===== src/rtl/spectrum_bar_meter.sv =====
// spectrum_bar_meter
//   Turns the packed FFT bin magnitudes into 4-bit bar levels for the
//   spectrum display. Bars attack instantly and decay on a timed tick. Peak
//   markers hold for a number of decay ticks before they start to fall.
//   Bins are processed serially, one per clock, so there is only one
//   magnitude datapath.
//
// Ports
//   i_clk          system clock
//   i_rst_n        asynchronous active-low reset
//   i_frame_valid  fft_done level; a rising edge announces a new frame
//   i_freqs        packed bins, bin k = [16k+15:16k], {re[7:0], im[7:0]} signed
//   o_bar          bar level per bin, bin k = [4k+3:4k]
//   o_peak         peak-hold level per bin, bin k = [4k+3:4k]
//   o_update       one-cycle pulse after a frame sweep completes
//   o_busy         high while sweeping (PROC or DECAY)
//   o_overrun      sticky, set when a frame edge had to be dropped
//
// state | meaning
// ------+-------------------------------------------------------------
// IDLE  | waiting for a frame edge, a pending frame or a pending decay
// PROC  | sweeping the frame snapshot, one bin per cycle (attack/peak)
// DONE  | one cycle, raises o_update
// DECAY | sweeping all bins, one bin per cycle (bar/peak decay)
module spectrum_bar_meter #(
  parameter int NUM_BINS     = 16,
  parameter int LVL_SHIFT    = 4,
  parameter int DECAY_CYCLES = 1_000_000,
  parameter int HOLD_TICKS   = 8
) (
  input  logic                    i_clk,
  input  logic                    i_rst_n,
  input  logic                    i_frame_valid,
  input  logic [16*NUM_BINS-1:0]  i_freqs,
  output logic [4*NUM_BINS-1:0]   o_bar,
  output logic [4*NUM_BINS-1:0]   o_peak,
  output logic                    o_update,
  output logic                    o_busy,
  output logic                    o_overrun
);

  localparam int IDX_W  = (NUM_BINS > 1) ? $clog2(NUM_BINS) : 1;
  localparam int CNT_W  = (DECAY_CYCLES > 1) ? $clog2(DECAY_CYCLES) : 1;
  localparam int HOLD_W = (HOLD_TICKS > 0) ? $clog2(HOLD_TICKS + 1) : 1;

  localparam logic [IDX_W-1:0]  LAST_IDX  = IDX_W'(NUM_BINS - 1);
  localparam logic [CNT_W-1:0]  DCNT_MAX  = CNT_W'(DECAY_CYCLES - 1);
  localparam logic [HOLD_W-1:0] HOLD_LOAD = HOLD_W'(HOLD_TICKS);

  typedef enum logic [1:0] {
    S_IDLE  = 2'd0,
    S_PROC  = 2'd1,
    S_DONE  = 2'd2,
    S_DECAY = 2'd3
  } state_t;

  state_t                              state_q, state_d;
  logic [IDX_W-1:0]                    idx_q, idx_d;
  logic                                prev_q, prev_d;
  logic                                rise_q, rise_d;
  logic                                frame_pend_q, frame_pend_d;
  logic                                decay_pend_q, decay_pend_d;
  logic                                overrun_q, overrun_d;
  logic [CNT_W-1:0]                    dcnt_q, dcnt_d;
  logic [NUM_BINS-1:0][15:0]           snap_q, snap_d;
  logic [NUM_BINS-1:0][3:0]            bar_q, bar_d;
  logic [NUM_BINS-1:0][3:0]            peak_q, peak_d;
  logic [NUM_BINS-1:0][HOLD_W-1:0]     hold_q, hold_d;

  // Single magnitude datapath on the currently indexed snapshot bin.
  logic [15:0]       bin_w;
  logic [8:0]        re_ext, im_ext, re_abs, im_abs, mag, mag_sh;
  logic [3:0]        lvl;
  logic [3:0]        cur_bar, cur_peak, new_bar;
  logic [HOLD_W-1:0] cur_hold;
  logic              decay_tick;

  assign bin_w  = snap_q[idx_q];
  // Sign-extend to 9 bits first so that |-128| = 128 does not wrap.
  assign re_ext = {bin_w[15], bin_w[15:8]};
  assign im_ext = {bin_w[7], bin_w[7:0]};
  assign re_abs = re_ext[8] ? (9'd0 - re_ext) : re_ext;
  assign im_abs = im_ext[8] ? (9'd0 - im_ext) : im_ext;
  assign mag    = re_abs + im_abs;
  assign mag_sh = mag >> LVL_SHIFT;
  assign lvl    = (mag_sh > 9'd15) ? 4'd15 : mag_sh[3:0];

  assign cur_bar  = bar_q[idx_q];
  assign cur_peak = peak_q[idx_q];
  assign cur_hold = hold_q[idx_q];
  assign new_bar  = (cur_bar != 4'd0) ? (cur_bar - 4'd1) : 4'd0;

  assign decay_tick = (dcnt_q == DCNT_MAX);

  always_comb begin
    state_d      = state_q;
    idx_d        = idx_q;
    prev_d       = i_frame_valid;
    rise_d       = i_frame_valid & ~prev_q;
    frame_pend_d = frame_pend_q;
    decay_pend_d = decay_pend_q;
    overrun_d    = overrun_q;
    dcnt_d       = decay_tick ? '0 : (dcnt_q + 1'b1);
    snap_d       = snap_q;
    bar_d        = bar_q;
    peak_d       = peak_q;
    hold_d       = hold_q;

    // Edges arriving outside IDLE are coalesced into one pending frame.
    if (rise_q && (state_q != S_IDLE)) begin
      if (frame_pend_q) begin
        overrun_d = 1'b1;
      end
      frame_pend_d = 1'b1;
    end

    case (state_q)
      S_IDLE: begin
        if (rise_q || frame_pend_q) begin
          state_d      = S_PROC;
          snap_d       = i_freqs;
          frame_pend_d = 1'b0;
          idx_d        = '0;
        end else if (decay_pend_q) begin
          state_d      = S_DECAY;
          decay_pend_d = 1'b0;
          idx_d        = '0;
        end
      end

      S_PROC: begin
        if (lvl > cur_bar) begin
          bar_d[idx_q] = lvl;
        end
        if (lvl >= cur_peak) begin
          peak_d[idx_q] = lvl;
          hold_d[idx_q] = HOLD_LOAD;
        end
        if (idx_q == LAST_IDX) begin
          state_d = S_DONE;
        end else begin
          idx_d = idx_q + 1'b1;
        end
      end

      S_DONE: begin
        state_d = S_IDLE;
      end

      S_DECAY: begin
        bar_d[idx_q] = new_bar;
        if (cur_hold != '0) begin
          hold_d[idx_q] = cur_hold - 1'b1;
        end else if (cur_peak > new_bar) begin
          peak_d[idx_q] = cur_peak - 4'd1;
        end
        if (idx_q == LAST_IDX) begin
          state_d = S_IDLE;
        end else begin
          idx_d = idx_q + 1'b1;
        end
      end

      default: begin
        state_d = S_IDLE;
      end
    endcase

    // A tick landing on the same cycle as DECAY entry must survive.
    if (decay_tick) begin
      decay_pend_d = 1'b1;
    end
  end

  always_ff @(posedge i_clk or negedge i_rst_n) begin
    if (!i_rst_n) begin
      state_q      <= S_IDLE;
      idx_q        <= '0;
      prev_q       <= 1'b0;
      rise_q       <= 1'b0;
      frame_pend_q <= 1'b0;
      decay_pend_q <= 1'b0;
      overrun_q    <= 1'b0;
      dcnt_q       <= '0;
      snap_q       <= '0;
      bar_q        <= '0;
      peak_q       <= '0;
      hold_q       <= '0;
    end else begin
      state_q      <= state_d;
      idx_q        <= idx_d;
      prev_q       <= prev_d;
      rise_q       <= rise_d;
      frame_pend_q <= frame_pend_d;
      decay_pend_q <= decay_pend_d;
      overrun_q    <= overrun_d;
      dcnt_q       <= dcnt_d;
      snap_q       <= snap_d;
      bar_q        <= bar_d;
      peak_q       <= peak_d;
      hold_q       <= hold_d;
    end
  end

  assign o_bar     = bar_q;
  assign o_peak    = peak_q;
  assign o_update  = (state_q == S_DONE);
  assign o_busy    = (state_q == S_PROC) || (state_q == S_DECAY);
  assign o_overrun = overrun_q;

endmodule


===== config.mk =====
export PLATFORM = asap7
export DESIGN_NAME = spectrum_bar_meter
export DESIGN_NICKNAME = d
export VERILOG_FILES = /design/src/rtl/spectrum_bar_meter.sv
export SDC_FILE = /design/constraint.sdc
export NUM_CORES = 1
export LEC_CHECK = 0
export BUFFER_PORTS_ARGS = -buffer_cell BUFx2_ASAP7_75t_R
export CAP_MARGIN = 25
export CORE_MARGIN = 2.5
export CORE_UTILIZATION = 45
export CORNER = WC
export DETAILED_ROUTE_END_ITERATION = 12
export PLACE_DENSITY = 0.7
export SKIP_LAST_GASP = 1
export SLEW_MARGIN = 40
export SYNTH_ARGS = -nofsm -noshare
export SYNTH_HDL_FRONTEND = slang
export SYNTH_SLANG_ARGS = --single-unit

===== constraint.sdc =====
# times in ps, capacitances in fF
create_clock -name i_clk -period 1085 [get_ports i_clk]
set_input_delay 271.25 -clock i_clk [delete_from_list [all_inputs] [get_ports i_clk]]
set_output_delay 271.25 -clock i_clk [all_outputs]
set_load 1 [all_outputs]

==> results of run 1 <==
-- flip-flops by register name, summed over array words and instances (netlist names) --
| name | count |
|---|---|
| state_q | 2 |
| idx_q | 4 |
| dcnt_q | 20 |
| decay_pend_q | 1 |
| snap_q | 256 |
| frame_pend_q | 1 |
| o_overrun | 1 |
| o_peak | 64 |
| o_bar | 64 |
| hold_q | 64 |
| prev_q | 1 |
| rise_q | 1 |
-- cell families (layout without fill, tap and decap cells) --
family,count (synthesis),after routing,share of synthesized area (%)
flip-flops,479,479,42.5
buffers and inverters,622,926,8.86
other,1,479,0.0102
AND/OR/NAND/NOR,1053,1053,22.9
XOR/XNOR,25,25,0.942
adder cells (fa/ha/maj),5,5,0.154
AO/OA/AOI/OAI,1000,1000,24.6
-- layout by cell type, fill, tap and decap left out, types with 14 or more instances in the layout --
cell	n
BUFx6f	33
OA33x2	16
OR4x1	37
NOR2x1	218
OA31x2	20
DFFASRHQNx1	479
OA211x2	272
AO21x1	487
BUFx3	43
NAND3x1	55
AOI21x1	56
AND3x1	94
BUFx2	430
BUFx16f	44
TIEHIx1	479
OR3x1	151
OA21x2	92
AND2x2	249
AND4x1	22
XNOR2x2	15
OR2x2	19
OAI21x1	14
INVx1	324
NAND2x1	197
-- through the flow --
stage          TNS, ps  instance area [µm²]  utilization (%)  hold slack (ps)  setup WS, ps
3_3_place_gp         0                  471             50.2             89.3          37.2
3_5_place_dp         0                  476             50.8             89.1          26.7
2_1_floorplan        0                  448                -             84.6           126
5_1_grt         -0.194                  495             52.9             91.4        -0.184
6_report             0                  495             52.9             89.4          1.79
4_1_cts              0                  489             52.2             89.0          6.90
-- metal layers --
layer / wire (µm) / vias up / track usage (%) / part of all wire (%)
M3: 5780 / 2994 / 21.6 / 46
M7: 0 / - / 0 / 0
M5: 528 / 2 / 2.77 / 4.2
M1: - / 11800 / - / -
M6: 0 / 0 / 0 / 0
M2: 4180 / 18700 / 26.4 / 33
M4: 2210 / 288 / 5.14 / 17
-- Yosys cell counts, drive strengths merged --
library cell    n  area (µm²)
AO22            9        1.21
XNOR2          16        2.58
AND5            3       0.525
MAJ             5       0.656
OA221           1       0.233
INV           327        14.3
OAI21          14        1.63
DFFASRHQN     479         182
AO221           7        1.02
OR4            37        3.78
NOR2          218        19.1
NAND3          55        8.82
OA31           20        4.37
OR2            19        1.66
OA21           92        9.39
AOI211          2       0.350
AO211           3       0.700
TIEHI           1      0.0437
XOR2            9        1.44
AND3           94        8.22
AO31            2       0.467
AO21          489        42.8
OA33           16        2.33
OA22            2       0.292
OR3           151        13.2
AND2          249        21.8
NOR3            6       0.962
AOI21          56        6.53
OR5             1       0.117
NAND2         198        17.3
AOI22           3       0.437
OAI22          11        1.60
AO32            1       0.117
AND4           22        2.25
BUF           295        23.5
OA211         272        31.7
-- timing repair --
item / 4_1_cts / 5_1_grt
endpoints found under the setup margin: 0 / 99
resized for setup: 0 / 16
setup buffers: 0 / 3
-- worst reg2reg max path: stages (launching register included) --
cell and delay, ps:
DFFASRHQNx1 120, BUFx6f 77, OA211x2 119, OA33x2 70, AND2x2 46, OR4x1 70
AO21x1 45, AO22x2 50, MAJx2 45, OA31x2 58, OA21x2 57, AO22x1 46
OA31x2 51, BUFx8 65, NAND3x1 78, OA211x2 47
-- worst min-delay path by stage --
stage	start	endpoint	slack [ps]	depth (start not counted)
6_report	hold_q[55]$_DFFE_PN0P_	hold_q[55]$_DFFE_PN0P_	89	1
5_1_grt	decay_pend_q$_DFFE_PN0P_	decay_pend_q$_DFFE_PN0P_	91	1
4_1_cts	decay_pend_q$_DFFE_PN0P_	decay_pend_q$_DFFE_PN0P_	89	1
3_5_place_dp	decay_pend_q$_DFFE_PN0P_	decay_pend_q$_DFFE_PN0P_	89	1
3_3_place_gp	hold_q[55]$_DFFE_PN0P_	hold_q[55]$_DFFE_PN0P_	89	1
2_1_floorplan	decay_pend_q$_DFFE_PN0P_	decay_pend_q$_DFFE_PN0P_	85	1
-- area by class of cell --
cell class	instances	area, µm²	share of cell area (%)
clock buffers	46	11.7	2.37
clock inverters	9	1.46	0.294
inverters	327	14.4	2.90
multi-input cells	2083	208	41.9
flip-flops and latches	479	182	36.6
well taps	283	8.25	1.67
tie cells	479	21.0	4.23
repair buffers	544	49.4	9.97
==> metrics, run 1 <==
fraction of final layout cells sized beyond drive strength 1=between 30% and 40%; period utilization=99.8%; Initial Utilization=between 40% and 50%; DIE AREA=1280 µm²; worst slew pin tran=roughly 190 ps; Hold Violations, Final=0; Die Y=~36 µm; Die W=between 30 and 40 µm; Final Skew=about 30 ps; total gr overflow=0; Clock Pin Slew Worst Setup and Hold Paths=around 26 ps; wire per inst=between 2 and 3 µm; io pins=between 300 and 400; CTS sink count=approximately 480; yosys warns=1; Top delay family on crit path=compound AO/OA/AOI/OAI gates; Gate Count Post-Synth=about 3,200; hold buffers post-CTS=0; MaxCap Viol Count=0; R2R Path End=o_bar[29]$_DFFE_PN0P_; Residual DRC=0; Final min period=around 1100 ps; slew margin rel.=40.6%; R2R Setup Slk=about 1.8 ps; synth unique cells=45; worst path cell trace=BUFx6f > OA211x2 > OA33x2 > AND2x2 > OR4x1 > AO21x1 > AO22x2 > MAJx2 > OA31x2 > OA21x2 > AO22x1 > OA31x2 > BUFx8 > NAND3x1 > OA211x2; core footprint=roughly 940 µm²; Hold Crit Class=reg2reg; Vias/cell=between 7 and 8; Levels on crit path=15; Port Buffers=roughly 400; placer congestion estimate=0.579; CTS tree=done; setup violators final=0; CP max stage cell=DFFASRHQNx1; CTS Buf Count=30; Worst R2R Start=idx_q[1]$_DFFE_PN0P_; post-route ant nets=0; Ant. Diodes=0; DRT Wirelength=approximately 13,000 µm; mean post-synth cell area=0.134 µm²; Synth Register Bits=479; FILL cells=around 5,000; Layout area overhead=16.0%; Req. time, crit path=1198 ps; Max Freq=about 0.92 GHz; Crit Path Category=reg2reg; Startpoint Class=register; max incr delay on CP=approximately 120 ps; Setup crit start=idx_q[1]$_DFFE_PN0P_; dpl cells=about 4,200; CTS root buffer=BUFx8; total track usage=a little under an eighth; cell row count=~110; CP Max Fanout=67; Buf/Inv on CP=2; synthesized area=between 400 and 500 µm²; Max Buffers Root-to-Sink=3; # nets final=4,203; Non-Filler Instances=4,250; DRT iter0 DRCs=between 1,000 and 1,500; Crit. End Element=register; outcome=completed; fin. max-slew vios=0; first-pass GRT wire length=about 18,000 µm; sequential share of the synthesized area=42.5%; CTS H-tree depth=1; crit path capture=o_bar[29]$_DFFE_PN0P_; Clk Latency, worst-skew pair=165 ps; vias in the first global route=28,600; first-pass detailed-route iteration total=6; via count=between 30,000 and 40,000; HPWL Detailed=9390 µm; Reg2Reg Depth=15; critical path arrival=about 1200 ps; pin count of the biggest net entering global routing=88
Power of run 1 is left out: the tool's default activity adds up to more than one toggle a clock period on the data nets, which glitch-free logic cannot reach.
==> run 2: changes to the inputs <==
Settings changed: MAX_ROUTING_LAYER set to M5.
==> run 2 against run 1 <==
Critical path depth grew 1. Core utilization fell by 0.22 points. Non-clock buffer count down 6. Final cell count is 0.16% lower. Final area shrank 0.41%. Via count decreased by 0.55%. Wire length rose by 0.24%. Global-route usage increased by 3.5 points. Sequential share of layout area increased by 0.15 points. Critical endpoint is now o_bar[34]$_DFFE_PN0P_.
==> metrics, run 2 (synthesis results as in run 1) <==
crit-path most repeated cell=OA31x2; Crit. End Element=register; first-pass detailed-route iteration total=7 (+1); worst path cell trace=INVx4 > BUFx6f > OA211x2 > OA33x2 > AND3x1 > OR4x1 > OA211x2 > OAI22x1 > AO22x2 > OA31x2 > XNOR2x1 > AND3x1 > OA31x2 > AO21x1 > BUFx6f > OA31x2; Max Buffers Root-to-Sink=3 (unchanged); Clk Latency, worst-skew pair=156 ps (-9 ps); Hold Violations, Final=0 (unchanged); GR Util M4=4.63% (-0.51 points); Top delay family on crit path=compound AO/OA/AOI/OAI gates; Max Freq=0.936 GHz (+1.4%); Die W=35.8 µm (unchanged); post-cts sizing count=0 (unchanged); Fin Setup TNS=0 ps (unchanged); DRT Wirelength=12,700 µm (+0.24%); io pins=390 (unchanged); worst slew pin tran=193 ps (+2.37 ps); Global Route M2 Usage=26.8% (+0.39 points); Final min period=1069 ps (-14.5 ps); Die Y=35.8 µm (unchanged); Layout area overhead=15.5%; setup violators final=0 (unchanged); fin. max-slew vios=0 (unchanged); Hold Crit Class=reg2reg; slew margin rel.=39.8% (-0.74 points); RSZ-0062 raised after global routing=no; FILL cells=4,903 (-1.5%); CTS Buf Count=29 (-3.3%); total track usage=14.9% (+3.5 points); most frequent cells in the layout=AO21x1 (488), DFFASRHQNx1 (479), TIEHIx1 (479); Req. time, crit path=1198 ps (about the same); CTS sink count=479 (unchanged); period utilization=98.5% (-1.3 points); Vias/cell=7.92 (-0.39%); hold path cells=1 (unchanged); Hold EP=hold_q[23]$_DFFE_PN0P_; fraction of final layout cells sized beyond drive strength 1=33.0% (-0.14 points); Reg2Reg Depth=16 (+1); first-pass GRT wire length=18,200 µm (+0.23%); Clock Pin Slew Worst Setup and Hold Paths=24 ps (-2 ps); DIE AREA=1280 µm² (unchanged); vias in the first global route=28,600 (unchanged); cell row count=113 (unchanged); R2R Setup Slk=16 ps (+15 ps); GR Layer Usage M3=21.6% (+0.082 points); DRT iter0 DRCs=1,019 (-3.3%); Final Skew=20.5 ps (-9.31 ps); CTS tree=done; Most flops, register=snap_q; Setup Buffers After CTS=0 (unchanged); total gr overflow=0 (unchanged); Ant. Diodes=0 (unchanged); Initial Utilization=45.6% (unchanged); Buf/Inv on CP=3 (+1); Worst R2R Start=idx_q[1]$_DFFE_PN0P_; Residual DRC=0 (unchanged); critical path arrival=1182 ps (-14 ps); CTS H-tree depth=1 (unchanged); HPWL Detailed=9490 µm (+1.1%); pin count of the biggest net entering global routing=88 (unchanged); outcome=completed; via count=33,600 (-0.55%); HP Start=hold_q[23]$_DFFE_PN0P_; hold buffers post-CTS=0 (unchanged); max FFs per register=256 (unchanged); CP Max Fanout=23 (-66%); most common cell after layout, fill and taps aside=AO21x1; core footprint=937 µm² (unchanged); CTS root buffer=BUFx8; GRT Max-Usage Layer=M2; post-route ant nets=0 (unchanged); placer congestion estimate=0.650 (+12%); wire per inst=3.00 µm (+0.41%); # nets final=4,196 (-0.17%); Port Buffers=389 (unchanged); R2R Path End=o_bar[34]$_DFFE_PN0P_; Startpoint Class=register; Crit Path Category=reg2reg; CP max stage cell=DFFASRHQNx1; MaxCap Viol Count=0 (unchanged); max incr delay on CP=117 ps (-3 ps)
==> run 2: metal layers <==
layer	part of all wire [%]	wire length [µm]
M7	0	0
M6	0	0
M5	4.4	562
M4	17	2150
M3	45	5760
M2	33	4250
==> run 2: cell type report <==
type / count / area (µm²) / share of cell area [%]
multi-input combinational: 2083 / 208 / 42.1
sequential: 479 / 182 / 36.8
timing repair buffer: 538 / 48.2 / 9.76
tie: 479 / 21.0 / 4.25
inverter: 327 / 14.4 / 2.91
clock buffer: 43 / 11.0 / 2.24
tap: 283 / 8.25 / 1.67
clock inverter: 11 / 1.37 / 0.278
==> run 2: worst max path at each step <==
stage	slack, ps	end	from	cells after the start
2_1_floorplan	126	o_bar[10]$_DFFE_PN0P_	idx_q[0]$_DFFE_PN0P_	19
3_3_place_gp	41	o_bar[0]$_DFFE_PN0P_	idx_q[1]$_DFFE_PN0P_	16
3_5_place_dp	28	o_bar[3]$_DFFE_PN0P_	idx_q[1]$_DFFE_PN0P_	16
4_1_cts	12	o_bar[3]$_DFFE_PN0P_	idx_q[1]$_DFFE_PN0P_	16
5_1_grt	0.1	o_bar[30]$_DFFE_PN0P_	idx_q[1]$_DFFE_PN0P_	16
6_report	16	o_bar[34]$_DFFE_PN0P_	idx_q[1]$_DFFE_PN0P_	16
==> run 2: through the flow <==
stage / setup WS, ps / cells / cell area, µm² / hold WS (ps) / util [%]
2_1_floorplan: 126 / 3663 / 448 / 84.6 / -
3_3_place_gp: 41.5 / 4132 / 471 / 88.9 / 50.2
3_5_place_dp: 28.4 / 4171 / 476 / 90.7 / 50.8
4_1_cts: 12.4 / 4225 / 489 / 90.2 / 52.1
5_1_grt: 0.144 / 4243 / 493 / 93.9 / 52.6
6_report: 16.3 / 4243 / 493 / 88.8 / 52.6
Power of run 2 is left out for the same reason.
==> run 3: changes to the inputs <==
Settings changed: BUFFER_PORTS_ARGS -buffer_cell BUFx2_ASAP7_75t_R to -buffer_cell BUFx4_ASAP7_75t_R, CTS_CLUSTER_DIAMETER set to 8.
==> run 3 against run 2 <==
Sequential share of layout area down 1.3 points. Core utilization up 2.0 points. Clock skew is 2.1 ps lower. Maximum frequency fell by 0.40%. Non-clock buffer count increased by 5. Critical path depth decreased by 1. Via count is essentially flat. Register-to-register slack got worse by 4 ps. Final area increased by 3.7%. Critical path type unchanged. Highest routed layer unchanged.
==> metrics, run 3 (synthesis results as in run 1) <==
total gr overflow=0 (unchanged); Initial Utilization=45.6% (unchanged); Residual DRC=0 (unchanged); Startpoint Class=register; most frequent cells in the layout=AO21x1 (487), DFFASRHQNx1 (479), TIEHIx1 (479); Crit Path Category=reg2reg; Req. time, crit path=1187 ps (-12 ps); first-pass GRT wire length=18,200 µm (about the same); max FFs per register=256 (unchanged); MaxCap Viol Count=0 (unchanged); Reg2Reg Depth=15 (-1); io pins=390 (unchanged); most common cell after layout, fill and taps aside=AO21x1; HPWL Detailed=9520 µm (+0.29%); post-route ant nets=0 (unchanged); final instance area=512 µm² (+3.7%); placed cell area=487 µm² (+2.2%); period utilization=98.9% (+0.40 points); Layout area overhead=19.9%; via count=33,600 (+0.080%); worst slack, placed=24.2 ps (-4.12 ps); vias in the first global route=28,300 (-0.83%); CP Max Fanout=40 (+74%); CTS sink count=479 (unchanged); DRT iter0 DRCs=985 (-3.3%); Max Buffers Root-to-Sink=3 (unchanged); hold path cells=1 (unchanged); outcome=completed; fin. max-slew vios=0 (unchanged); Clock Pin Slew Worst Setup and Hold Paths=21 ps (-3 ps); Vias/cell=7.89 (-0.41%); Worst Slack Setup Final=12.0 ps (-4.32 ps); CTS Buf Count=40 (+38%); Final Skew=18.4 ps (-2.13 ps); max incr delay on CP=123 ps (+6 ps); Crit. End Element=register; Most flops, register=snap_q; core footprint=937 µm² (unchanged); Hold Violations, Final=0 (unchanged); CTS tree=done; first-pass detailed-route iteration total=6 (-1); slew margin rel.=35.8% (-4.0 points); Clk Latency, worst-skew pair=146 ps (-10 ps); CTS H-tree depth=2 (+1); worst slew pin tran=205 ps (+12.9 ps); Max Freq=0.932 GHz (-0.40%); # nets final=4,212 (+0.38%); fraction of final layout cells sized beyond drive strength 1=33.4% (+0.35 points); Non-Filler Instances=4,264 (+0.49%); DRT Wirelength=12,800 µm (+0.45%); placer congestion estimate=0.665 (+2.4%); Port Buffers=389 (unchanged); worst path cell trace=INVx4 > BUFx3 > OA211x2 > OA33x2 > AND2x2 > OR4x1 > OA211x2 > OAI22x1 > AO22x2 > OA31x2 > OA21x2 > AND2x2 > OA31x2 > BUFx6f > AO21x1; CTS root buffer=BUFx8; DIE AREA=1280 µm² (unchanged); wire per inst=3.00 µm (about the same); Final min period=1073 ps (+4.32 ps); Hold Crit Class=reg2reg; setup violators final=0 (unchanged); critical path arrival=1175 ps (-7 ps); hold buffers post-CTS=0 (unchanged); CP max stage cell=DFFASRHQNx1; FILL cells=4,902 (-0.020%); Ant. Diodes=0 (unchanged); Hold WS=88.9 ps (+0.0731 ps); cell row count=113 (unchanged); total track usage=15.0% (+0.13 points); pin count of the biggest net entering global routing=106 (+20%); dpl cells=4,167 (-0.096%); Die Y=35.8 µm (unchanged); Die W=35.8 µm (unchanged)
## run 3: changes by cell type in the layout (fill, tap and decap cells not counted), moves of 4 or more
cell,delta
BUFx10,-4
BUFx16f,+12
BUFx2,-384
BUFx3,-6
BUFx4,+387
BUFx5,+10
BUFx8,-5
CKINVDCx10,+5
CKINVDCx11,+5
INVx4,-4
## run 3: path summary, 6_finish.rpt
path / from / end / slack, ps
worst max register to register: idx_q[1]$_DFFE_PN0P_ / hold_q[38]$_DFFE_PN0P_ / 12
min in group asynchronous: i_rst_n / o_bar[55]$_DFFE_PN0P_ / 133
max in group asynchronous: i_rst_n / snap_q[64]$_DFFE_PN0P_ / 704
worst min-delay path: hold_q[55]$_DFFE_PN0P_ / hold_q[55]$_DFFE_PN0P_ / 89
worst min register to register: hold_q[55]$_DFFE_PN0P_ / hold_q[55]$_DFFE_PN0P_ / 89
worst max-delay path: idx_q[1]$_DFFE_PN0P_ / hold_q[38]$_DFFE_PN0P_ / 12
## run 3: repair_timing
item,4_1_cts,5_1_grt
setup buffers,0,6
endpoints found under the hold margin,0,0
resized for setup,0,5
endpoints found under the setup margin,0,97
## run 3: cell type report
| type | instances | area, µm² | area share (%) |
|---|---|---|---|
| tie | 479 | 21.0 | 4.09 |
| inverter | 327 | 14.4 | 2.81 |
| sequential | 479 | 182 | 35.5 |
| timing repair buffer | 543 | 60.3 | 11.8 |
| tap | 283 | 8.25 | 1.61 |
| clock inverter | 23 | 5.69 | 1.11 |
| multi-input combinational | 2083 | 208 | 40.6 |
| clock buffer | 47 | 13.0 | 2.55 |
## run 3: layer usage
| metal | global-route usage, % | vias up | wire [µm] |
|---|---|---|---|
| M1 | - | 11800 | - |
| M2 | 27.0 | 18600 | 4300 |
| M3 | 22.0 | 2925 | 5870 |
| M4 | 4.99 | 285 | 2160 |
| M5 | 2.49 | 0 | 447 |
| M6 | - | 0 | 0 |
| M7 | - | - | 0 |
## run 3: stage by stage
step                      setup TNS, ps  utilization [%]
after CTS                             0             54.0
after global placement                0             51.4
after global routing            -0.0147             54.6
after detailed placement              0             52.0
after floorplan                       0                -
final                                 0             54.6
## run 3: critical path, delay by kind of cell, from the launching register on
kind,cells,cell delay (ps)
and+or+nand+nor,3,189
AOI/OAI and AO/OA,9,544
buffers and inverters,3,140
DFF,1,123
Power of run 3 is left out for the same reason.
